--- config.mk ---
export PLATFORM = asap7
export DESIGN_NAME = apb_timer_regfile_flat
export DESIGN_NICKNAME = d
export VERILOG_FILES = /design/src/rtl/apb_timer_pkg.sv /design/src/rtl/apb_timer_regfile_if.sv /design/src/rtl/timer_ch_regs.sv /design/src/rtl/apb_timer_regfile.sv /design/src/flat_wrapper.sv
export SDC_FILE = /design/constraint.sdc
export NUM_CORES = 1
export LEC_CHECK = 0
export BUFFER_PORTS_ARGS = -buffer_cell BUFx2_ASAP7_75t_R
export CAP_MARGIN = 10
export CORE_ASPECT_RATIO = 1.2
export CORE_MARGIN = 1.5
export CORE_UTILIZATION = 55
export CORNER = BC
export CTS_BUF_LIST = BUFx8_ASAP7_75t_R BUFx16f_ASAP7_75t_R
export DETAILED_ROUTE_END_ITERATION = 16
export GPL_TIMING_DRIVEN = 0
export PLACE_DENSITY = 0.82
export SKIP_CTS_REPAIR_TIMING = 1
export SLEW_MARGIN = 15
export SYNTH_ARGS = -nofsm -noshare
export SYNTH_HDL_FRONTEND = slang
export SYNTH_SLANG_ARGS = --single-unit
--- constraint.sdc ---
# times in ps, capacitances in fF
create_clock -name PCLK -period 405 [get_ports PCLK]
set_clock_uncertainty 20 [all_clocks]
set_input_delay 40.5 -clock PCLK [delete_from_list [all_inputs] [get_ports PCLK]]
set_output_delay 40.5 -clock PCLK [all_outputs]
set_load 5 [all_outputs]
--- src/rtl/apb_timer_pkg.sv ---
// Shared encodings for the APB timer register file: register offsets, FSM states, status/enable bit indices.
package apb_timer_pkg;

  typedef enum logic [1:0] {
    IDLE   = 2'b00,
    SETUP  = 2'b01,
    ACCESS = 2'b10
  } apb_state_e;

  localparam logic [1:0] OFF_TDR = 2'd0;
  localparam logic [1:0] OFF_TCR = 2'd1;
  localparam logic [1:0] OFF_TSR = 2'd2;

  localparam int unsigned TSR_OVF   = 0;
  localparam int unsigned TSR_UDF   = 1;
  localparam int unsigned TCR_OVFIE = 4;
  localparam int unsigned TCR_UDFIE = 5;

  localparam int unsigned CNT_W = 3;

endpackage

--- src/rtl/apb_timer_regfile_if.sv ---
// APB3 bus bundle between the interconnect (master) and the timer register file (slave).
interface apb_timer_regfile_if #(
  parameter int unsigned ADDR_WIDTH = 8,
  parameter int unsigned DATA_WIDTH = 8
);
  logic                  PSEL;
  logic                  PENABLE;
  logic                  PWRITE;
  logic [ADDR_WIDTH-1:0] PADDR;
  logic [DATA_WIDTH-1:0] PWDATA;
  logic                  PREADY;
  logic                  PSLVERR;
  logic [DATA_WIDTH-1:0] PRDATA;

  modport master (
    output PSEL, PENABLE, PWRITE, PADDR, PWDATA,
    input  PREADY, PSLVERR, PRDATA
  );

  modport slave (
    input  PSEL, PENABLE, PWRITE, PADDR, PWDATA,
    output PREADY, PSLVERR, PRDATA
  );
endinterface

--- src/rtl/timer_ch_regs.sv ---
// One timer channel: TDR/TCR storage, sticky W1C status with set priority, and the TDR reload strobe.
module timer_ch_regs
  import apb_timer_pkg::*;
#(
  parameter int unsigned DATA_WIDTH = 8
) (
  input  logic                  PCLK,
  input  logic                  PRESETn,
  input  logic                  wr_tdr,
  input  logic                  wr_tcr,
  input  logic                  wr_tsr,
  input  logic [DATA_WIDTH-1:0] wdata,
  input  logic                  ovf_set,
  input  logic                  udf_set,
  output logic [DATA_WIDTH-1:0] tdr,
  output logic [DATA_WIDTH-1:0] tcr,
  output logic                  ovf,
  output logic                  udf,
  output logic                  tdr_wr
);

  // An event pulse in the same cycle as a W1C keeps the flag set.
  always_ff @(posedge PCLK or negedge PRESETn) begin
    if (!PRESETn) begin
      tdr    <= '0;
      tcr    <= '0;
      ovf    <= 1'b0;
      udf    <= 1'b0;
      tdr_wr <= 1'b0;
    end else begin
      if (wr_tdr) tdr <= wdata;
      if (wr_tcr) tcr <= wdata;
      tdr_wr <= wr_tdr;
      ovf    <= ovf_set | (ovf & ~(wr_tsr & wdata[TSR_OVF]));
      udf    <= udf_set | (udf & ~(wr_tsr & wdata[TSR_UDF]));
    end
  end

endmodule

--- src/rtl/apb_timer_regfile.sv ---
// APB3 register file for NUM_CH timer channels with wait states and decode errors.
// Optional TIMER_IRQ_EN adds a registered irq output gated by TCR interrupt-enable bits.
module apb_timer_regfile
  import apb_timer_pkg::*;
#(
  parameter int unsigned DATA_WIDTH  = 8,
  parameter int unsigned NUM_CH      = 2,
  parameter int unsigned ADDR_WIDTH  = 8,
  parameter int unsigned WAIT_STATES = 0
) (
  input  logic                         PCLK,
  input  logic                         PRESETn,
  apb_timer_regfile_if.slave           apb,
  input  logic [NUM_CH-1:0]            ovf_set,
  input  logic [NUM_CH-1:0]            udf_set,
  output logic [NUM_CH*DATA_WIDTH-1:0] tdr_o,
  output logic [NUM_CH*DATA_WIDTH-1:0] tcr_o,
  output logic [NUM_CH-1:0]            tdr_wr
`ifdef TIMER_IRQ_EN
  ,
  output logic                         irq
`endif
);

  localparam int unsigned CH_W = ADDR_WIDTH - 2;

  apb_state_e            state;
  logic [CNT_W-1:0]      cnt;
  logic [CH_W-1:0]       ch;
  logic [1:0]            off;
  logic                  dec_err;
  logic                  ready_c;
  logic                  commit_c;
  logic [NUM_CH-1:0]     ovf_q;
  logic [NUM_CH-1:0]     udf_q;
  logic [DATA_WIDTH-1:0] rdata_c;

  assign ch       = apb.PADDR[ADDR_WIDTH-1:2];
  assign off      = apb.PADDR[1:0];
  assign dec_err  = (32'(ch) >= 32'(NUM_CH)) || (off == 2'd3);
  assign ready_c  = (state == ACCESS) && (cnt == CNT_W'(WAIT_STATES));
  assign commit_c = apb.PSEL & apb.PENABLE & ready_c & apb.PWRITE & ~dec_err;

  assign apb.PREADY  = ready_c;
  assign apb.PSLVERR = ready_c & dec_err;
  assign apb.PRDATA  = rdata_c;

  // Transfer sequencer; dropping PSEL abandons the transfer from any state.
  always_ff @(posedge PCLK or negedge PRESETn) begin
    if (!PRESETn) begin
      state <= IDLE;
      cnt   <= '0;
    end else if (!apb.PSEL) begin
      state <= IDLE;
    end else begin
      case (state)
        IDLE:    if (!apb.PENABLE) state <= SETUP;
        SETUP: begin
          state <= ACCESS;
          cnt   <= '0;
        end
        ACCESS: begin
          if (ready_c) state <= IDLE;
          else         cnt   <= cnt + CNT_W'(1);
        end
        default: state <= IDLE;
      endcase
    end
  end

  for (genvar n = 0; n < NUM_CH; n++) begin : g_ch
    logic sel_c;
    assign sel_c = commit_c && (ch == CH_W'(n));

    timer_ch_regs #(.DATA_WIDTH(DATA_WIDTH)) u_ch (
      .PCLK    (PCLK),
      .PRESETn (PRESETn),
      .wr_tdr  (sel_c && (off == OFF_TDR)),
      .wr_tcr  (sel_c && (off == OFF_TCR)),
      .wr_tsr  (sel_c && (off == OFF_TSR)),
      .wdata   (apb.PWDATA),
      .ovf_set (ovf_set[n]),
      .udf_set (udf_set[n]),
      .tdr     (tdr_o[n*DATA_WIDTH +: DATA_WIDTH]),
      .tcr     (tcr_o[n*DATA_WIDTH +: DATA_WIDTH]),
      .ovf     (ovf_q[n]),
      .udf     (udf_q[n]),
      .tdr_wr  (tdr_wr[n])
    );
  end

  // Read data is only presented in the completing cycle of a decodable access.
  always_comb begin
    rdata_c = '0;
    if (ready_c && !dec_err) begin
      for (int n = 0; n < NUM_CH; n++) begin
        if (ch == CH_W'(n)) begin
          case (off)
            OFF_TDR: rdata_c = tdr_o[n*DATA_WIDTH +: DATA_WIDTH];
            OFF_TCR: rdata_c = tcr_o[n*DATA_WIDTH +: DATA_WIDTH];
            OFF_TSR: begin
              rdata_c[TSR_OVF] = ovf_q[n];
              rdata_c[TSR_UDF] = udf_q[n];
            end
            default: rdata_c = '0;
          endcase
        end
      end
    end
  end

`ifdef TIMER_IRQ_EN
  logic irq_c;

  always_comb begin
    irq_c = 1'b0;
    for (int n = 0; n < NUM_CH; n++) begin
      irq_c = irq_c
            | (ovf_q[n] & tcr_o[n*DATA_WIDTH + TCR_OVFIE])
            | (udf_q[n] & tcr_o[n*DATA_WIDTH + TCR_UDFIE]);
    end
  end

  always_ff @(posedge PCLK or negedge PRESETn) begin
    if (!PRESETn) irq <= 1'b0;
    else          irq <= irq_c;
  end
`endif

endmodule

--- src/flat_wrapper.sv ---
// flat-port wrapper written by rule: the top's interface ports become plain ports
module apb_timer_regfile_flat import apb_timer_pkg::*;
#(
  parameter int unsigned DATA_WIDTH  = 8,
  parameter int unsigned NUM_CH      = 2,
  parameter int unsigned ADDR_WIDTH  = 8,
  parameter int unsigned WAIT_STATES = 0
)
  (PCLK, PRESETn, ovf_set, udf_set, tdr_o, tcr_o, tdr_wr, apb_PSEL, apb_PENABLE, apb_PWRITE, apb_PADDR, apb_PWDATA, apb_PREADY, apb_PSLVERR, apb_PRDATA);
  apb_timer_regfile_if #(.ADDR_WIDTH(ADDR_WIDTH), .DATA_WIDTH(DATA_WIDTH)) apb_i ();
  input  logic PCLK;
  input  logic PRESETn;
  input  logic [NUM_CH-1:0] ovf_set;
  input  logic [NUM_CH-1:0] udf_set;
  output logic [NUM_CH*DATA_WIDTH-1:0] tdr_o;
  output logic [NUM_CH*DATA_WIDTH-1:0] tcr_o;
  output logic [NUM_CH-1:0] tdr_wr;
  input wire logic [$bits(apb_i.PSEL)-1:0] apb_PSEL;
  input wire logic [$bits(apb_i.PENABLE)-1:0] apb_PENABLE;
  input wire logic [$bits(apb_i.PWRITE)-1:0] apb_PWRITE;
  input wire logic [$bits(apb_i.PADDR)-1:0] apb_PADDR;
  input wire logic [$bits(apb_i.PWDATA)-1:0] apb_PWDATA;
  output wire logic [$bits(apb_i.PREADY)-1:0] apb_PREADY;
  output wire logic [$bits(apb_i.PSLVERR)-1:0] apb_PSLVERR;
  output wire logic [$bits(apb_i.PRDATA)-1:0] apb_PRDATA;
  assign apb_i.PSEL = apb_PSEL;
  assign apb_i.PENABLE = apb_PENABLE;
  assign apb_i.PWRITE = apb_PWRITE;
  assign apb_i.PADDR = apb_PADDR;
  assign apb_i.PWDATA = apb_PWDATA;
  assign apb_PREADY = apb_i.PREADY;
  assign apb_PSLVERR = apb_i.PSLVERR;
  assign apb_PRDATA = apb_i.PRDATA;
  apb_timer_regfile #(.DATA_WIDTH(DATA_WIDTH), .NUM_CH(NUM_CH), .ADDR_WIDTH(ADDR_WIDTH), .WAIT_STATES(WAIT_STATES)) u_core (.PCLK(PCLK), .PRESETn(PRESETn), .apb(apb_i), .ovf_set(ovf_set), .udf_set(udf_set), .tdr_o(tdr_o), .tcr_o(tcr_o), .tdr_wr(tdr_wr));
endmodule
--- asap7_excerpts/config.mk ---
# Excerpt of asap7/config.mk
# The design's config.mk overrides what is set with ?=.
export DONT_USE_CELLS          = *x1p*_ASAP7* *xp*_ASAP7*
export DONT_USE_CELLS          += SDF* ICG*
export MIN_ROUTING_LAYER       ?= M2
export MIN_CLK_ROUTING_LAYER   ?= M4
export MAX_ROUTING_LAYER       ?= M7
--- asap7_excerpts/tech.lef ---
# Excerpt of asap7/lef/asap7_tech_1x_201209.lef
LAYER M1
  TYPE ROUTING ;
  DIRECTION VERTICAL ;
  PITCH 0.036 ;
  WIDTH 0.018 ;
END M1
LAYER M2
  TYPE ROUTING ;
  DIRECTION HORIZONTAL ;
  WIDTH 0.018 ;
  PITCH 0.045 0.036 ;
END M2
LAYER M3
  TYPE ROUTING ;
  DIRECTION VERTICAL ;
  PITCH 0.036 ;
  WIDTH 0.018 ;
END M3
LAYER M4
  TYPE ROUTING ;
  DIRECTION HORIZONTAL ;
  PITCH 0.048 ;
  WIDTH 0.024 ;
END M4
LAYER M5
  TYPE ROUTING ;
  DIRECTION VERTICAL ;
  PITCH 0.048 ;
  WIDTH 0.024 ;
END M5
LAYER M6
  TYPE ROUTING ;
  DIRECTION HORIZONTAL ;
  PITCH 0.064 ;
  WIDTH 0.032 ;
END M6
LAYER M7
  TYPE ROUTING ;
  DIRECTION VERTICAL ;
  PITCH 0.064 ;
  WIDTH 0.032 ;
  TYPE ROUTING ;
  DIRECTION VERTICAL ;
END M7
# Excerpt of asap7/lef/asap7sc7p5t_28_R_1x_220121a.lef
SITE asap7sc7p5t
  CLASS CORE ;
  SIZE 0.054 BY 0.270 ;
END asap7sc7p5t
--- asap7_excerpts/setRC.tcl ---
# Excerpt of asap7/setRC.tcl
# kohm/um and fF/um, for estimates until the routed wires are extracted.
set_layer_rc -layer M2 -resistance 4.62311E-02 -capacitance 1.84542E-01
set_layer_rc -layer M3 -resistance 3.63251E-02 -capacitance 1.53955E-01
set_layer_rc -layer M4 -resistance 2.03083E-02 -capacitance 1.89434E-01
set_layer_rc -layer M5 -resistance 1.93005E-02 -capacitance 1.71593E-01
set_layer_rc -layer M6 -resistance 1.18619E-02 -capacitance 1.76146E-01
set_layer_rc -layer M7 -resistance 1.25311E-02 -capacitance 1.47030E-01
set_wire_rc -signal -resistance 3.23151E-02 -capacitance 1.73323E-01
set_wire_rc -clock -resistance 5.13971E-02 -capacitance 1.44549E-01
--- asap7_excerpts/cells.lib ---
/* An excerpt, not the whole library; the values are those that the flow read. It holds, for a
   selection of cell families, the type with the most instances after synthesis (run 1). It also
   covers part of the worst setup path after synthesis (run 1). Delay tables are given for some arcs
   of that path, cut to the rows and columns near its slews and loads. Where several tables fit an
   arc's edges, the slowest sets its delay; tables that set no delay on this path are left out. The
   other tables are samples, cut to their first index points. Units and nominal conditions, the same
   in each file, are given once. Other cells, attributes and tables are omitted. */
/* asap7/lib/NLDM/asap7sc7p5t_AO_RVT_FF_nldm_211120.lib.gz */
library (asap7sc7p5t_AO_RVT_FF_nldm_211120) {
  delay_model : table_lookup;
  capacitive_load_unit (1,ff);
  leakage_power_unit : "1pW";
  time_unit : "1ps";
  voltage_unit : "1V";
  nom_temperature : 0;
  nom_voltage : 0.77;
  operating_conditions (PVT_0P77V_0C) {
    process : 1;
    temperature : 0;
    voltage : 0.77;
  }
  lu_table_template (delay_template_7x7_x1) {
    variable_1 : input_net_transition;
    variable_2 : total_output_net_capacitance;
  }
  cell (AO21x1_ASAP7_75t_R) {
    area : 0.08748;
    pin (Y) {
      direction : output;
      function : "(A1 * A2) + (B)";
      max_capacitance : 46.08;
      timing () {
        related_pin : "B";
        timing_sense : positive_unate;
        timing_type : combinational;
        when : "(!A1 * A2)";
        cell_fall (delay_template_7x7_x1) {
          index_1 ("10, 20, 40");
          index_2 ("0.72, 1.44, 2.88");
          values ( \
            "16.1007, 18.2854, 22.0666", \
            "18.1893, 20.3957, 24.1997", \
            "21.4145, 23.7052, 27.5874" \
          );
        }
      }
    }
    pin (A1) {
      direction : input;
      capacitance : 0.620008;
    }
    pin (A2) {
      direction : input;
      capacitance : 0.634173;
    }
    pin (B) {
      direction : input;
      capacitance : 0.634463;
    }
  }
  cell (AOI211x1_ASAP7_75t_R) {
    area : 0.17496;
    pin (Y) {
      direction : output;
      function : "(!A1 * !B * !C) + (!A2 * !B * !C)";
      max_capacitance : 46.08;
      timing () {
        related_pin : "C";
        timing_sense : negative_unate;
        timing_type : combinational;
        when : "(!A1 * A2 * !B)";
        cell_rise (delay_template_7x7_x1) {
          index_1 ("5, 10, 20");
          index_2 ("1.44, 2.88, 5.76");
          values ( \
            "11.4695, 17.0138, 27.9258", \
            "12.7942, 18.3598, 29.3184", \
            "15.6823, 21.2399, 32.1531" \
          );
        }
      }
    }
    pin (A1) {
      direction : input;
      capacitance : 0.91577;
    }
    pin (A2) {
      direction : input;
      capacitance : 0.997;
    }
    pin (B) {
      direction : input;
      capacitance : 0.975073;
    }
    pin (C) {
      direction : input;
      capacitance : 1.05968;
    }
  }
}
/* asap7/lib/NLDM/asap7sc7p5t_INVBUF_RVT_FF_nldm_220122.lib.gz */
library (asap7sc7p5t_INVBUF_RVT_FF_nldm_211120) {
  lu_table_template (delay_template_7x7_x1) {
    variable_1 : input_net_transition;
    variable_2 : total_output_net_capacitance;
  }
  cell (BUFx3_ASAP7_75t_R) {
    area : 0.08748;
    pin (Y) {
      direction : output;
      function : "A";
      max_capacitance : 92.16;
      timing () {
        related_pin : "A";
        timing_sense : positive_unate;
        timing_type : combinational;
        cell_fall (delay_template_7x7_x1) {
          index_1 ("5, 10");
          index_2 ("1.44, 2.88, 5.76, 11.52");
          values ( \
            "12.1753, 13.7857, 16.5021, 21.2998", \
            "13.7892, 15.4008, 18.1104, 22.91" \
          );
        }
      }
    }
    pin (A) {
      direction : input;
      capacitance : 0.693513;
    }
  }
  cell (BUFx4f_ASAP7_75t_R) {
    area : 0.11664;
    pin (Y) {
      direction : output;
      function : "A";
      max_capacitance : 184.32;
      timing () {
        related_pin : "A";
        timing_sense : positive_unate;
        timing_type : combinational;
        cell_fall (delay_template_7x7_x1) {
          index_1 ("10, 20");
          index_2 ("5.76, 11.52");
          values ( \
            "16.6978, 20.4654", \
            "19.7144, 23.497" \
          );
        }
      }
    }
    pin (A) {
      direction : input;
      capacitance : 1.08995;
    }
  }
  cell (INVx1_ASAP7_75t_R) {
    area : 0.04374;
    leakage_power () {
      value : 32.6162;
    }
    pin (Y) {
      direction : output;
      function : "!A";
      max_capacitance : 46.08;
    }
    pin (A) {
      direction : input;
      capacitance : 0.683716;
    }
  }
}
/* asap7/lib/NLDM/asap7sc7p5t_OA_RVT_FF_nldm_211120.lib.gz */
library (asap7sc7p5t_OA_RVT_FF_nldm_211120) {
  power_lut_template (power_template_7x7_x1) {
    variable_1 : input_transition_time;
    variable_2 : total_output_net_capacitance;
  }
  cell (OA21x2_ASAP7_75t_R) {
    area : 0.10206;
    leakage_power () {
      value : 118.393;
    }
    pin (Y) {
      direction : output;
      function : "(A1 * B) + (A2 * B)";
      max_capacitance : 92.16;
      internal_power () {
        related_pin : "B";
        when : "(!A1 * A2)";
        rise_power (power_template_7x7_x1) {
          index_1 ("5, 10");
          index_2 ("1.44, 2.88, 5.76");
          values ( \
            "0.2211, 0.231332, 0.242734", \
            "0.215092, 0.224645, 0.236653" \
          );
        }
      }
    }
    pin (A1) {
      direction : input;
      capacitance : 0.618357;
    }
    pin (A2) {
      direction : input;
      capacitance : 0.64849;
    }
    pin (B) {
      direction : input;
      capacitance : 0.636321;
    }
  }
}
/* asap7/lib/NLDM/asap7sc7p5t_SIMPLE_RVT_FF_nldm_211120.lib.gz */
library (asap7sc7p5t_SIMPLE_RVT_FF_nldm_250407) {
  lu_table_template (delay_template_7x7) {
    variable_1 : input_net_transition;
    variable_2 : total_output_net_capacitance;
  }
  cell (NAND2x1_ASAP7_75t_R) {
    area : 0.08748;
    cell_leakage_power : 73.0228;
    leakage_power () {
      value : 73.0228;
    }
    pin (Y) {
      direction : output;
      function : "(!A) + (!B)";
      max_capacitance : 46.08;
    }
    pin (A) {
      direction : input;
      capacitance : 1.07898;
    }
    pin (B) {
      direction : input;
      capacitance : 1.08055;
    }
  }
  cell (OR4x1_ASAP7_75t_R) {
    area : 0.10206;
    pin (Y) {
      direction : output;
      function : "(A) + (B) + (C) + (D)";
      max_capacitance : 46.08;
      timing () {
        related_pin : "D";
        timing_sense : positive_unate;
        timing_type : combinational;
        cell_fall (delay_template_7x7) {
          index_1 ("10, 20");
          index_2 ("0.72, 1.44, 2.88");
          values ( \
            "26.2724, 29.148, 33.85", \
            "27.7786, 30.6621, 35.3639" \
          );
        }
      }
    }
    pin (A) {
      direction : input;
      capacitance : 0.65693;
    }
    pin (B) {
      direction : input;
      capacitance : 0.613645;
    }
    pin (C) {
      direction : input;
      capacitance : 0.612334;
    }
    pin (D) {
      direction : input;
      capacitance : 0.630443;
    }
  }
  cell (OR5x1_ASAP7_75t_R) {
    area : 0.11664;
    pin (Y) {
      direction : output;
      function : "(A) + (B) + (C) + (D) + (E)";
      max_capacitance : 46.08;
      timing () {
        related_pin : "E";
        timing_sense : positive_unate;
        timing_type : combinational;
        cell_fall (delay_template_7x7) {
          index_1 ("5, 10, 20");
          index_2 ("0.72, 1.44");
          values ( \
            "31.5083, 34.6834", \
            "32.3439, 35.5111", \
            "33.7983, 36.968" \
          );
        }
      }
    }
    pin (A) {
      direction : input;
      capacitance : 0.56734;
    }
    pin (B) {
      direction : input;
      capacitance : 0.522478;
    }
    pin (C) {
      direction : input;
      capacitance : 0.520474;
    }
    pin (D) {
      direction : input;
      capacitance : 0.52088;
    }
    pin (E) {
      direction : input;
      capacitance : 0.561649;
    }
  }
}
/* asap7/lib/NLDM/asap7sc7p5t_SEQ_RVT_FF_nldm_220123.lib */
library (asap7sc7p5t_SEQ_RVT_FF_nldm_220123) {
  power_lut_template (passive_power_template_7x1) {
    variable_1 : input_transition_time;
  }
  cell (DFFASRHQNx1_ASAP7_75t_R) {
    area : 0.37908;
    leakage_power () {
      value : 190.671;
    }
    pin (QN) {
      direction : output;
      function : "IQN";
      max_capacitance : 46.08;
    }
    pin (CLK) {
      direction : input;
      capacitance : 0.503152;
      internal_power () {
        when : "(!D * !RESETN * !SETN * !QN)";
        rise_power (passive_power_template_7x1) {
          index_1 ("5, 10, 20");
          values ( \
            "0.3345, 0.32966, 0.324972" \
          );
        }
      }
    }
    pin (D) {
      direction : input;
      capacitance : 0.623429;
    }
    pin (RESETN) {
      direction : input;
      capacitance : 0.802909;
    }
    pin (SETN) {
      direction : input;
      capacitance : 1.16446;
    }
    ff (IQN,IQNN) {
      clear : "!SETN";
      clocked_on : "CLK";
      next_state : "!D";
      preset : "!RESETN";
    }
  }
}
### Word level (Yosys, flattened, before mapping)

Cells that the tools add are included.

| storage, ports and cells | value |
|---|---|
| memory bits (read-only) | 0 |
| bits in writable memories | 0 |
| register bits after elaboration | 43 |
| memories | 0 |
| bits in latches | 0 |

| cells by class | value |
|---|---|
| shift-type cells | 0 |
| eq/ne operators | 9 |
| $mul | 0 |
| add/sub/neg operators | 1 |
| reduce and logical (&&, ||, !) cells | 19 |
| order comparisons | 1 |
| div/mod/pow operators | 0 |
| bitwise logic cells | 22 |
| mux-type cells | 13 |

Operators with widths:

| operator | count |
|---|---|
| $mux 8 | 3 |
| $pmux 2 s3 | 3 |
| $pmux 6 s3 | 1 |
| $and 1x1->1 | 13 |
| $pmux 6 s2 | 1 |
| $logic_and 1x1->1 | 10 |
| $eq 2x2->1 const B | 3 |
| $eq 6x1->1 const B | 1 |
| $ge 6x2->1 const B | 1 |
| $logic_not 6->1 | 1 |
| $mux 2 | 3 |
| $pmux 3 s2 | 1 |
| $not 1->1 | 5 |
| $eq 2x1->1 const B | 2 |
| $logic_not 2->1 | 2 |
| $or 1x1->1 | 4 |
| $add 3x1->3 const B | 1 |
| $logic_not 3->1 | 1 |
| $mux 3 | 1 |
| $ne 3x2->1 const B | 1 |
| $ne 3x3->1 const B | 1 |
| $reduce_and 3->1 | 1 |
| $ne 2x2->1 const B | 1 |
| $reduce_and 2->1 | 1 |
| other kinds (3) | 3 |

### Depth between registers and ports, before layout

Gate-level depths: netlist (run 1).

| logic depth | value |
|---|---|
| depth after elaboration | 11 |
| gate-level depth with buffers | 8 |
| gate-level depth less buffers | 4 |

### By module

From an unflattened synthesis (run 1), not the netlist that was laid out.

| second synthesis, totals | value |
|---|---|
| cell total of the unflattened synthesis | 276 |
| area, all modules | 36.465 um^2 |

Modules (own cells, without submodules):

| module | sequential area each (um^2) | instances | cells each | area an instance (um^2) |
|---|---|---|---|---|
| timer_ch_regs | 7.203 | 2 | 81 | 12.247 |
| apb_timer_regfile | 1.895 | 1 | 114 | 11.970 |

### Least setup slack after synthesis (run 1)

OpenSTA, ideal clock, no wires.

| path | value |
|---|---|
| path kind | in2out |
| from | input apb_PADDR[7] |
| to | output apb_PRDATA[0] |
| cell stages on the path | 6 |
| arrival | 186.9 ps |
| required time | 344.5 ps |
| path buffers | 2 |
| setup slack | 157.6 ps |
| cell sequence | OR5x1 OR4x1 BUFx3 BUFx4f AO21x1 AOI211x1 |

| on the way | value |
|---|---|
| word-level cells in the longest chain between the ends | 5 |

Ends and longest elaborated chain:

| element | line | source |
|---|---|---|
| start, declared | flat_wrapper.sv:21 | `input wire logic [$bits(apb_i.PADDR)-1:0] apb_PADDR;` |
| $ge 6x2->1 | apb_timer_regfile.sv:40 | `assign dec_err = (32'(ch) >= 32'(NUM_CH)) \|\| (off == 2'd3);` |
| $logic_or 1x1->1 | apb_timer_regfile.sv:40 |  |
| $logic_not 1->1 | apb_timer_regfile.sv:95 | `if (ready_c && !dec_err) begin` |
| $logic_and 1x1->1 | apb_timer_regfile.sv:95 |  |
| $mux 8 * | apb_timer_regfile.sv:95 |  |
| end, declared | flat_wrapper.sv:25 | `output wire logic [$bits(apb_i.PRDATA)-1:0] apb_PRDATA;` |

Every way passes the cells marked *; elsewhere a longest branch is shown, timed or not.

### Worst setup path in the final report (run 1)

| path | value |
|---|---|
| from | register u_core.state[0] |
| to | output apb_PRDATA[6] |

| on the way | value |
|---|---|
| word-level cells in the longest chain between the ends | 4 |

Ends and longest elaborated chain:

| element | line | source |
|---|---|---|
| start, declared | apb_timer_regfile.sv:27 | `apb_state_e state;` |
| start signal, assigned | apb_timer_regfile.sv:51 | `state <= IDLE;` |
| start signal, assigned | apb_timer_regfile.sv:54 | `state <= IDLE;` |
| start signal, assigned | apb_timer_regfile.sv:57 | `IDLE: if (!apb.PENABLE) state <= SETUP;` |
| $eq 2x2->1 | apb_timer_regfile.sv:41 | `assign ready_c = (state == ACCESS) && (cnt == CNT_W'(WAIT_STATES));` |
| $logic_and 1x1->1 | apb_timer_regfile.sv:41 |  |
| $logic_and 1x1->1 | apb_timer_regfile.sv:95 |  |
| $mux 8 | apb_timer_regfile.sv:95 |  |

No other way between the ends.

### Use of the excerpt's cells after synthesis (run 1)

Cells by type:

| cell | count | total area (um^2) |
|---|---|---|
| INVx1 | 51 | 2.231 |
| DFFASRHQNx1 | 43 | 16.300 |
| OA21x2 | 40 | 4.082 |
| NAND2x1 | 17 | 1.487 |
| AO21x1 | 11 | 0.962 |
| BUFx3 | 9 | 0.787 |
| OR4x1 | 6 | 0.612 |
| OR5x1 | 5 | 0.583 |
| AOI211x1 | 2 | 0.350 |
| BUFx4f | 1 | 0.117 |
| types not in the excerpt (18) | 94 | 9.827 |
| all cells | 279 | 37.339 |

### Cell delays on the worst setup path before layout (run 1)

OpenSTA, ideal clock, no wires.

| start of the path | value |
|---|---|
| path kind | in2out |
| input arrival | 40.5 ps |

Arcs:

| cell | timing arc | transitions | input slew (ps) | load capacitance (fF) | cell delay (ps) | output arrival (ps) |
|---|---|---|---|---|---|---|
| OR5x1 | E to Y | fall to fall | 0.0 | 1.26 | 33.1 | 73.6 |
| OR4x1 | D to Y | fall to fall | 14.4 | 0.69 | 26.8 | 100.4 |
| BUFx3 | A to Y | fall to fall | 9.8 | 4.83 | 17.2 | 117.6 |
| BUFx4f | A to Y | fall to fall | 11.3 | 10.72 | 20.3 | 137.9 |
| AO21x1 | B to Y | fall to fall | 16.6 | 2.12 | 21.5 | 159.4 |
| AOI211x1 | C to Y | fall to rise | 13.9 | 5.00 | 27.5 | 186.9 |

| at the end point | value |
|---|---|
| arrival | 186.9 ps |
| required time | 344.5 ps |
| setup slack | 157.6 ps |

==> metrics.md, run 1 <==
| Metric | Value |
|---|---|
| Seq/Total Area, Yosys | `43.65%` |
| Hold Slack | `-0.4394 ps` |
| P&R area growth vs syn | `26.36%` |
| Worst hold path depth | `3` |
| IO Pins | `69` |
| Adder and majority gate portion of the synthesized area | `0%` |
| Cell area power density | `6597 mW/mm²` |
| Diode count | `0` |
| Reg2reg setup slack | `183 ps` |
| Die W | `10.52 µm` |
| Sink Count | `43` |
| Synth area leader | `DFFASRHQNx1` |
| DIE AREA | `126.5 µm²` |
| TritonCTS clock tree | `built` |
| Post-synthesis compound-gate area fraction | `29.79%` |
| Filler cells | `392` |
| DR pass1 iterations | `3` |
| Startpoint types | `register` |
| Failing checks | `hold timing` |
| Total grt overflow | `0` |
| Synth Warn # | `1` |
| Clock transition at path regs | `13 ps` |
| MaxCap Viol Count | `0` |
| Worst VDD drop | `2.272 mV` |
| DR WL/cell | `1.825 µm` |
| Critical path peak fanout | `10` |
| Hold path startpoint | `apb_PENABLE` |
| Buffers added on ports | `65` |
| Crit Path Class | `register to primary output` |
| Final Non-Filler Cells | `462` |
| Hold path endpoint | `u_core.state[0]` |
| RSZ-0062 raised after global routing | `false` |
| Reg2reg start | `u_core.state[0]` |
| Synth top area cells | `DFFASRHQNx1, OA21x2, OAI21x1` |
| Slew Viols, Final | `0` |
| Via density | `6.558` |
| Clk buf depth | `2` |
| Vias in the first global route | `2779` |
| Final Util | `72.75%` |
| Area of the core | `64.85 µm²` |
| Seq cells post-synth | `43` |
| Setup tns final | `0 ps` |
| Global-route wire length before repair | `1350 µm` |
| Post-synthesis simple-gate area fraction | `14.92%` |
| Final Setup Violations | `0` |
| Routability Congestion | `0.5705` |
| 1st-iter DRT viols | `61` |
| Share of cells above drive strength 1 | `43.22%` |
| Main combinational cell family by area after synthesis | `compound AO/OA/AOI/OAI gates` |
| Largest net degree at the start of global routing | `44` |
| Gr usage total | `8.194%` |
| H-Tree Level Count | `2` |
| # DRC | `0` |
| Synthesized cell area | `37.34 µm²` |
| Netlist cell types | `28` |
| Least-Margin Pin Slew | `149.0 ps` |
| Root buffer cell | `BUFx8` |
| Final Hold Vio Count | `1` |
| Min Tclk post-route | `306.9 ps` |
| WL final | `843 µm` |
| Nets | `424` |
| Leakage power | `0.02969 µW` |
| Starting Density | `57.58%` |
| Post-synth top area share | `43.65%` |
| Dpl cells | `450` |
| Final HPWL DP | `658.3 µm` |
| Worst skew pair latency | `37 ps` |
| Fmax | `3259 MHz` |
| DIE HEIGHT | `12.03 µm` |
| Crit. End Element | `primary output` |
| Via count | `3030` |
| Worst reg-to-reg path cell count | `8` |
| Reg2reg end | `u_core.g_ch[1].u_ch.tdr[4]` |
| Tot Pwr | `311.3 µW` |
| Status | `complete, but fails checks` |
| Required time worst endpoint | `345 ps` |
| Max-slew headroom | `53.43%` |
| Synthesized instance count | `279` |
| Type of the worst min-delay path | `input port to register` |
| Syn avg cell area | `0.1338 µm²` |
| CTS buffer count | `5` |
| Fraction of registers with async set/reset | `100.0%` |
| Worst EP arrival | `246 ps` |
| Final Cycle Share | `75.77%` |
| Fraction of synthesized cell area in xor and xnor cells | `0%` |
| Std cell rows | `32` |
| Synth Flop Type | `DFFASRHQNx1` |
| Final ANT Viol Nets | `0` |
power breakdown:
group	internal [µW]	switching [µW]	leakage [µW]
Sequential	132	6.65	0.00519
Clock	57.6	53.6	0.000826
Combinational	25.3	36.4	0.0237
Total	214	96.7	0.0297
kinds of logic (layout without fill, tap and decap cells):
family	count (synthesis)	count (layout)
AO/OA/AOI/OAI	102	102
buffers and inverters	75	152
AND/OR/NAND/NOR	58	58
flip-flops	43	43
other	1	43
worst max-delay path by stage:
| stage | start | endpoint | slack, ps | cells past startpoint |
|---|---|---|---|---|
| final | u_core.state[0] | apb_PRDATA[6] | 98 | 8 |
| after global routing | u_core.state[0] | apb_PRDATA[6] | 88 | 8 |
| after CTS | u_core.state[0] | apb_PRDATA[5] | 99 | 8 |
| after detailed placement | apb_PADDR[7] | apb_PRDATA[5] | 126 | 8 |
| after global placement | apb_PADDR[7] | apb_PRDATA[6] | 127 | 8 |
| after floorplan | apb_PADDR[7] | apb_PRDATA[0] | 158 | 6 |
metal layers:
metal / up-vias / track usage [%] / routed length, µm
M1: 1125 / - / -
M3: 231 / 16.73 / 426
M6: 0 / 0 / 0
M7: - / 0 / 0
M5: 0 / 2.950 / 40
M2: 1620 / 17.73 / 287
M4: 54 / 2.485 / 89
critical path, cell delays in order (launching register included):
cell	delay, ps
DFFASRHQNx1	39
BUFx2	25
INVx1	15
OR4x1	25
BUFx3	18
BUFx4f	21
AOI21x1	23
OA21x2	20
BUFx2	19
stage by stage:
step           setup WS (ps)  instance area (µm²)
2_1_floorplan          157.6                39.18
3_3_place_gp           127.0                45.78
3_5_place_dp           126.1                45.78
4_1_cts                98.72                46.74
5_1_grt                88.42                47.18
6_report               98.13                47.18
synth_stat cells, types with 3 or more instances:
master       number
BUFx2            12
AO21x1           11
AND2x2            7
OR4x1             6
DFFASRHQNx1      43
NAND2x1          17
OAI21x1          27
AO21x2            4
OA21x2           40
OR5x1             5
OR3x1            12
OR2x2             3
INVx1            51
OA211x2          14
BUFx3             9
cell type report:
type	count	area [µm²]	area share, %
Multi-Input combinational cell	160	16.69	35.38
Sequential cell	43	16.30	34.55
Timing Repair Buffer	71	5.176	10.97
Inverter	51	2.231	4.728
Buffer	24	2.070	4.388
Tie cell	43	1.881	3.986
Tap cell	64	1.866	3.955
Clock buffer	5	0.8748	1.854
Clock inverter	1	0.08748	0.1854
cell usage in the layout, fill, tap and decap left out, drive strengths merged, types with 3 or more instances in the layout:
master       n
OR2          3
NAND2       17
AO21        15
OR5          5
AND2         7
OA21        40
DFFASRHQN   43
OR4          6
OR3         12
OA211       14
OAI21       27
INV         52
BUF        100
TIEHI       43
state kept, by name, indices dropped and copies added (netlist names):
name,flops
u_core.g_ch.u_ch.tdr_wr,2
u_core.g_ch.u_ch.ovf,2
u_core.state,2
u_core.g_ch.u_ch.udf,2
u_core.g_ch.u_ch.tdr,16
u_core.cnt,3
u_core.g_ch.u_ch.tcr,16
(Power assumes the default switching activity.)
==> inputs of run 2 (changes only) <==
--- a/config.mk
+++ b/config.mk
@@ -9,12 +9,12 @@
 export CAP_MARGIN = 10
 export CORE_ASPECT_RATIO = 1.2
 export CORE_MARGIN = 1.5
-export CORE_UTILIZATION = 55
+export CORE_UTILIZATION = 49
 export CORNER = BC
 export CTS_BUF_LIST = BUFx8_ASAP7_75t_R BUFx16f_ASAP7_75t_R
 export DETAILED_ROUTE_END_ITERATION = 16
 export GPL_TIMING_DRIVEN = 0
-export PLACE_DENSITY = 0.82
+export PLACE_DENSITY = 0.78
 export SKIP_CTS_REPAIR_TIMING = 1
 export SLEW_MARGIN = 15
 export SYNTH_ARGS = -nofsm -noshare
==> constraint.sdc (replaced) <==
# times in ps, capacitances in fF
create_clock -name PCLK -period 256 [get_ports PCLK]
set_clock_uncertainty 20 [all_clocks]
set_input_delay 25.6 -clock PCLK [delete_from_list [all_inputs] [get_ports PCLK]]
set_output_delay 25.6 -clock PCLK [all_outputs]
set_load 5 [all_outputs]
==> metrics.md, run 2 (synthesis results as in run 1) <==
| Metric | Value |
|---|---|
| CP bufs+invs | `3 (was 5)` |
| Share of cells above drive strength 1 | `48.28% (was 43.22%)` |
| WL final | `892 µm (was 843 µm)` |
| Crit. End Element | `primary output (unchanged)` |
| Crit Path Class | `register to primary output (unchanged)` |
| Std cell rows | `34 (was 32)` |
| Type of the worst min-delay path | `input port to register (unchanged)` |
| Final Setup Violations | `0 (unchanged)` |
| Required time worst endpoint | `210 ps (was 345 ps)` |
| Starting Density | `51.24% (was 57.58%)` |
| Area of the core | `72.87 µm² (was 64.85 µm²)` |
| DIE HEIGHT | `12.56 µm (was 12.03 µm)` |
| Crit-path slowest cell | `DFFASRHQNx1 (unchanged)` |
| Filler cells | `401 (was 392)` |
| Die W | `10.97 µm (was 10.52 µm)` |
| Worst VDD drop | `3.874 mV (was 2.272 mV)` |
| P&R area growth vs syn | `36.04% (was 26.36%)` |
| CTS buffer count | `5 (unchanged)` |
| DR pass1 iterations | `4 (was 3)` |
| Final Instance Area | `50.80 µm² (was 47.18 µm²)` |
| Final Cycle Share | `98.21%` |
| Global-route wire length before repair | `1371 µm (was 1350 µm)` |
| Worst EP arrival | `206 ps (was 246 ps)` |
| Routability Congestion | `0.5514 (was 0.5705)` |
| Slew Viols, Final | `0 (unchanged)` |
| DIE AREA | `137.8 µm² (was 126.5 µm²)` |
| Worst Slack Setup Final | `4.591 ps (was 98.13 ps)` |
| Via density | `6.306 (was 6.558)` |
| Failing checks | `hold timing (unchanged)` |
| Placed Area | `45.90 µm² (was 45.78 µm²)` |
| Cell area power density | `10830 mW/mm² (was 6597 mW/mm²)` |
| Min Tclk post-route | `251.4 ps` |
| Leakage power | `0.03363 µW (was 0.02969 µW)` |
| Most frequent cells in the layout | `BUFx2, INVx1, DFFASRHQNx1, TIEHIx1, OA21x2 (unchanged)` |
| Buffers added on ports | `65 (unchanged)` |
| Largest net degree at the start of global routing | `44 (unchanged)` |
| Clock transition at path regs | `14 ps (was 13 ps)` |
| Worst skew pair latency | `37 ps (about the same)` |
| Least-Margin Pin Slew | `146.7 ps (was 149.0 ps)` |
| Status | `complete, but fails checks (unchanged)` |
| 1st-iter DRT viols | `34 (was 61)` |
| Total grt overflow | `0 (unchanged)` |
| Crit-path leading delay family | `buffers and inverters (unchanged)` |
| Final HPWL DP | `662.5 µm (was 658.3 µm)` |
| DR WL/cell | `1.773 µm (was 1.825 µm)` |
| Via count | `3172 (was 3030)` |
| Final ANT Viol Nets | `0 (unchanged)` |
| Sink Count | `43 (unchanged)` |
| Wire length on M2 | `301 µm (was 287 µm)` |
| M3 WL | `456 µm (was 426 µm)` |
| Root buffer cell | `BUFx8 (unchanged)` |
| IO Pins | `69 (unchanged)` |
| Register Area | `16.30 µm² (unchanged)` |
| Hold Slack | `-0.7235 ps (was -0.4394 ps)` |
| # DRC | `0 (unchanged)` |
| Critical path peak fanout | `6 (was 10)` |
| TritonCTS clock tree | `built (unchanged)` |
| Startpoint types | `register (unchanged)` |
| Slowest cell delay on critical path | `39 ps (about the same)` |
| Final Hold Vio Count | `4 (was 1)` |
| Clk buf depth | `2 (unchanged)` |
| M4 wire len | `97 µm (was 89 µm)` |
| Area of the multi-input gates | `16.69 µm² (unchanged)` |
| Biggest regs | `u_core.g_ch.u_ch.tcr: 16 flops, u_core.g_ch.u_ch.tdr: 16 flops, u_core.cnt: 3 flops (unchanged)` |
| Diode count | `0 (unchanged)` |
| Vias in the first global route | `2847 (was 2779)` |
| MaxCap Viol Count | `0 (unchanged)` |
| Max-slew headroom | `54.17% (was 53.43%)` |
| Gr usage total | `7.468% (was 8.194%)` |
| Fmax | `3978 MHz` |
| Top cell by count, worst path | `BUFx3 (was BUFx2)` |
| Pre-CTS worst setup slack | `7.067 ps (was 126.1 ps)` |
| Commonest non-fill, non-tap cell in the layout | `BUFx2 (unchanged)` |
| Crit path cell chain | `BUFx3 > NAND3x1 > OR4x1 > BUFx6f > AOI21x1 > OA21x2 > BUFx3 (was BUFx2 > INVx1 > OR4x1 > BUFx3 > BUFx4f > AOI21x1 > OA21x2 > BUFx2)` |
| H-Tree Level Count | `2 (unchanged)` |
| Nets | `459 (was 424)` |
## run 2: changes by cell type in the layout (fill, tap and decap cells not counted), sizes merged
cell  delta
BUF     +36
INV      +1
## run 2: metrics by stage
stage | setup TNS, ps | total power, µW | utilization, % | std cells
4_1_cts | -251.1 | 511.0 | 64.61 | 462
3_3_place_gp | 0 | 317.2 | 62.99 | 454
3_5_place_dp | 0 | 318.0 | 62.99 | 454
6_report | 0 | 550.0 | 69.71 | 503
2_1_floorplan | 0 | 294.3 | - | 321
5_1_grt | -2.683 | 563.2 | 69.71 | 503
## run 2: per-layer routing
layer	part of all wire, %	global-route usage, %	vias to the layer above
M1	-	-	1197
M2	34	16.01	1705
M3	51	15.63	223
M4	11	2.238	47
M5	4.1	2.354	0
M6	0	0	0
M7	0	0	-
## run 2: worst min-delay path: stages
cell and delay, ps:
BUFx2 10, BUFx2 15, OA21x2 17
## run 2: final timing paths
check	start	endpoint	slack [ps]	cells past startpoint
max	u_core.cnt[1]	apb_PRDATA[7]	5	7
min	apb_PWDATA[6]	u_core.g_ch[0].u_ch.tdr[6]	-0.7	3
max reg2reg	u_core.cnt[1]	u_core.g_ch[1].u_ch.tdr[0]	32	9
min reg2reg	u_core.g_ch[1].u_ch.tdr[2]	u_core.g_ch[1].u_ch.tdr[2]	28	2
max in group asynchronous	PRESETn	u_core.g_ch[0].u_ch.tdr[2]	182	2
min in group asynchronous	PRESETn	u_core.g_ch[1].u_ch.tcr[3]	2	2
## run 2: power by group
group          switching, µW  internal, µW
sequential              6.76           208
clock                   87.8           109
combinational           69.9          68.1
## run 2: final cells by class
type | count | area share (%)
multi-input cells | 160 | 32.86
inverters | 51 | 4.420
plain buffers | 23 | 4.162
tie cells | 43 | 3.703
flip-flops and latches | 43 | 32.09
repair buffers | 107 | 16.53
clock buffers | 6 | 2.067
well taps | 68 | 3.904
clock inverters | 2 | 0.2583
==> inputs of run 3 (changes only) <==
--- a/config.mk
+++ b/config.mk
@@ -9,12 +9,12 @@
 export CAP_MARGIN = 10
 export CORE_ASPECT_RATIO = 1.2
 export CORE_MARGIN = 1.5
-export CORE_UTILIZATION = 49
+export CORE_UTILIZATION = 55
 export CORNER = BC
 export CTS_BUF_LIST = BUFx8_ASAP7_75t_R BUFx16f_ASAP7_75t_R
 export DETAILED_ROUTE_END_ITERATION = 16
 export GPL_TIMING_DRIVEN = 0
-export PLACE_DENSITY = 0.78
+export PLACE_DENSITY = 0.82
 export SKIP_CTS_REPAIR_TIMING = 1
 export SLEW_MARGIN = 15
 export SYNTH_ARGS = -nofsm -noshare
==> constraint.sdc (replaced) <==
# times in ps, capacitances in fF
create_clock -name PCLK -period 311 [get_ports PCLK]
set_clock_uncertainty 20 [all_clocks]
set_input_delay 31.1 -clock PCLK [delete_from_list [all_inputs] [get_ports PCLK]]
set_output_delay 31.1 -clock PCLK [all_outputs]
set_load 5 [all_outputs]
==> metrics.md, run 3 (synthesis results as in run 1) <==
| Metric | Value |
|---|---|
| Least-Margin Pin Slew | `144.9 ps (was 146.7 ps)` |
| DIE HEIGHT | `12.03 µm (was 12.56 µm)` |
| Status | `finished, final reports clean (was complete, but fails checks)` |
| # DRC | `0 (unchanged)` |
| Total grt overflow | `0 (unchanged)` |
| Commonest non-fill, non-tap cell in the layout | `BUFx2 (unchanged)` |
| Cell area power density | `8479 mW/mm² (was 10830 mW/mm²)` |
| Worst reg-to-reg path cell count | `8 (was 9)` |
| Min Tclk post-route | `297.6 ps` |
| Startpoint types | `register (unchanged)` |
| P&R area growth vs syn | `28.90% (was 36.04%)` |
| Area of the core | `64.85 µm² (was 72.87 µm²)` |
| Final Cycle Share | `95.70%` |
| Leakage power | `0.03026 µW (was 0.03363 µW)` |
| Worst hold path depth | `4 (was 3)` |
| Sink Count | `43 (unchanged)` |
| Most frequent cells in the layout | `BUFx2, INVx1, DFFASRHQNx1, TIEHIx1, OA21x2 (unchanged)` |
| 1st-iter DRT viols | `42 (was 34)` |
| Worst Slack Setup Final | `13.39 ps (was 4.591 ps)` |
| Fmax | `3360 MHz` |
| Routability Congestion | `0.5705 (was 0.5514)` |
| Std cell rows | `32 (was 34)` |
| Pre-CTS worst setup slack | `50.87 ps (was 7.067 ps)` |
| Tot Pwr | `408.1 µW (was 550.0 µW)` |
| MaxCap Viol Count | `0 (unchanged)` |
| Type of the worst min-delay path | `input port to register (unchanged)` |
| Gr usage total | `8.194% (was 7.468%)` |
| Final Setup Violations | `0 (unchanged)` |
| Largest net degree at the start of global routing | `44 (unchanged)` |
| Buffers added on ports | `65 (unchanged)` |
| Wire length on M2 | `284 µm (was 301 µm)` |
| Share of cells above drive strength 1 | `45.01% (was 48.28%)` |
| IO Pins | `69 (unchanged)` |
| CTS buffer count | `5 (unchanged)` |
| DIE AREA | `126.5 µm² (was 137.8 µm²)` |
| Die W | `10.52 µm (was 10.97 µm)` |
| Reg2reg setup slack | `88 ps (was 32 ps)` |
| RSZ-0062 raised after global routing | `false` |
| Final HPWL DP | `658.3 µm (was 662.5 µm)` |
| Final Non-Filler Cells | `475 (was 503)` |
| Required time worst endpoint | `260 ps (was 210 ps)` |
| Final Hold Vio Count | `0 (was 4)` |
| Biggest regs | `u_core.g_ch.u_ch.tcr: 16 flops, u_core.g_ch.u_ch.tdr: 16 flops, u_core.cnt: 3 flops (unchanged)` |
| Vias in the first global route | `2779 (was 2847)` |
| Crit Path Class | `register to primary output (unchanged)` |
| M3 WL | `430 µm (was 456 µm)` |
| Via count | `3076 (was 3172)` |
| Clock transition at path regs | `12 ps (was 14 ps)` |
| Via density | `6.476 (was 6.306)` |
| Worst VDD drop | `2.961 mV (was 3.874 mV)` |
| Critical path peak fanout | `10 (was 6)` |
| Slew Viols, Final | `0 (unchanged)` |
| WL final | `849 µm (was 892 µm)` |
| Global-route wire length before repair | `1350 µm (was 1371 µm)` |
| Clk buf depth | `2 (unchanged)` |
| Worst skew pair latency | `37 ps (about the same)` |
| Diode count | `0 (unchanged)` |
| Worst EP arrival | `247 ps (was 206 ps)` |
| Starting Density | `57.58% (was 51.24%)` |
| TritonCTS clock tree | `built (unchanged)` |
| M4 wire len | `94 µm (was 97 µm)` |
| Setup tns final | `0 ps (unchanged)` |
| DR pass1 iterations | `4 (unchanged)` |
| Final ANT Viol Nets | `0 (unchanged)` |
| Crit. End Element | `primary output (unchanged)` |
| DR WL/cell | `1.787 µm (was 1.773 µm)` |
| Max-slew headroom | `54.73% (was 54.17%)` |
| H-Tree Level Count | `2 (unchanged)` |
| Nets | `437 (was 459)` |
| Dpl cells | `450 (was 454)` |
| Root buffer cell | `BUFx8 (unchanged)` |
[run 3: cell types whose count changed in the layout (fill, tap and decap cells not counted)]
| cell | previous run | this run |
|---|---|---|
| BUFx3 | 28 | 9 |
| BUFx6f | 8 | 2 |
| BUFx2 | 93 | 96 |
| INVx2 | 2 | 0 |
| BUFx8 | 6 | 5 |
| INVx1 | 50 | 51 |
| INVx3 | 1 | 0 |
| INVx4 | 0 | 1 |
[run 3: per-stage QoR]
stage                     hold slack [ps]  util, %  instance area [µm²]
after floorplan                    -5.804        -                39.18
after global placement              25.57    70.59                45.78
after detailed placement            25.69    70.59                45.78
after CTS                          -13.88    72.08                46.74
after global routing                3.059    74.21                48.13
final                               3.289    74.21                48.13
[run 3: final cells by class]
type / count / area [µm²]
Clock buffer: 5 / 0.8748
Tie cell: 43 / 1.881
Fill cell: 388 / 16.72
Timing Repair Buffer: 84 / 6.124
Tap cell: 64 / 1.866
Buffer: 24 / 2.070
Clock inverter: 1 / 0.08748
Inverter: 51 / 2.231
Multi-Input combinational cell: 160 / 16.69
Sequential cell: 43 / 16.30
[run 3: path summary, 6_finish.rpt]
path / from / end
setup / recovery: u_core.state[0] / apb_PRDATA[3]
hold / removal: apb_PENABLE / u_core.state[0]
setup reg to reg: u_core.state[0] / u_core.g_ch[1].u_ch.tdr[4]
hold reg to reg: u_core.g_ch[1].u_ch.tdr[2] / u_core.g_ch[1].u_ch.tdr[2]
max in group asynchronous: PRESETn / u_core.g_ch[0].u_ch.tcr[0]
min in group asynchronous: PRESETn / u_core.g_ch[1].u_ch.tcr[6]
[run 3: power by group]
group	switching, µW	internal, µW
Sequential	8.43	171
Clock	69.3	75.0
Combinational	48.2	35.8
[run 3: worst max-delay path: stages, from the launching register on]
cell and delay, ps:
DFFASRHQNx1 39, BUFx2 25, INVx1 15, OR4x1 25
BUFx3 18, BUFx4f 21, AOI21x1 23, OA21x2 20
BUFx2 19
[run 3: per-layer routing]
layer	up-vias	GRT usage, %	part of all wire [%]
M1	1151	-	-
M2	1626	17.73	33
M3	248	16.73	51
M4	51	2.485	11
M5	0	2.950	4.6
M6	0	0	0
M7	-	0	0
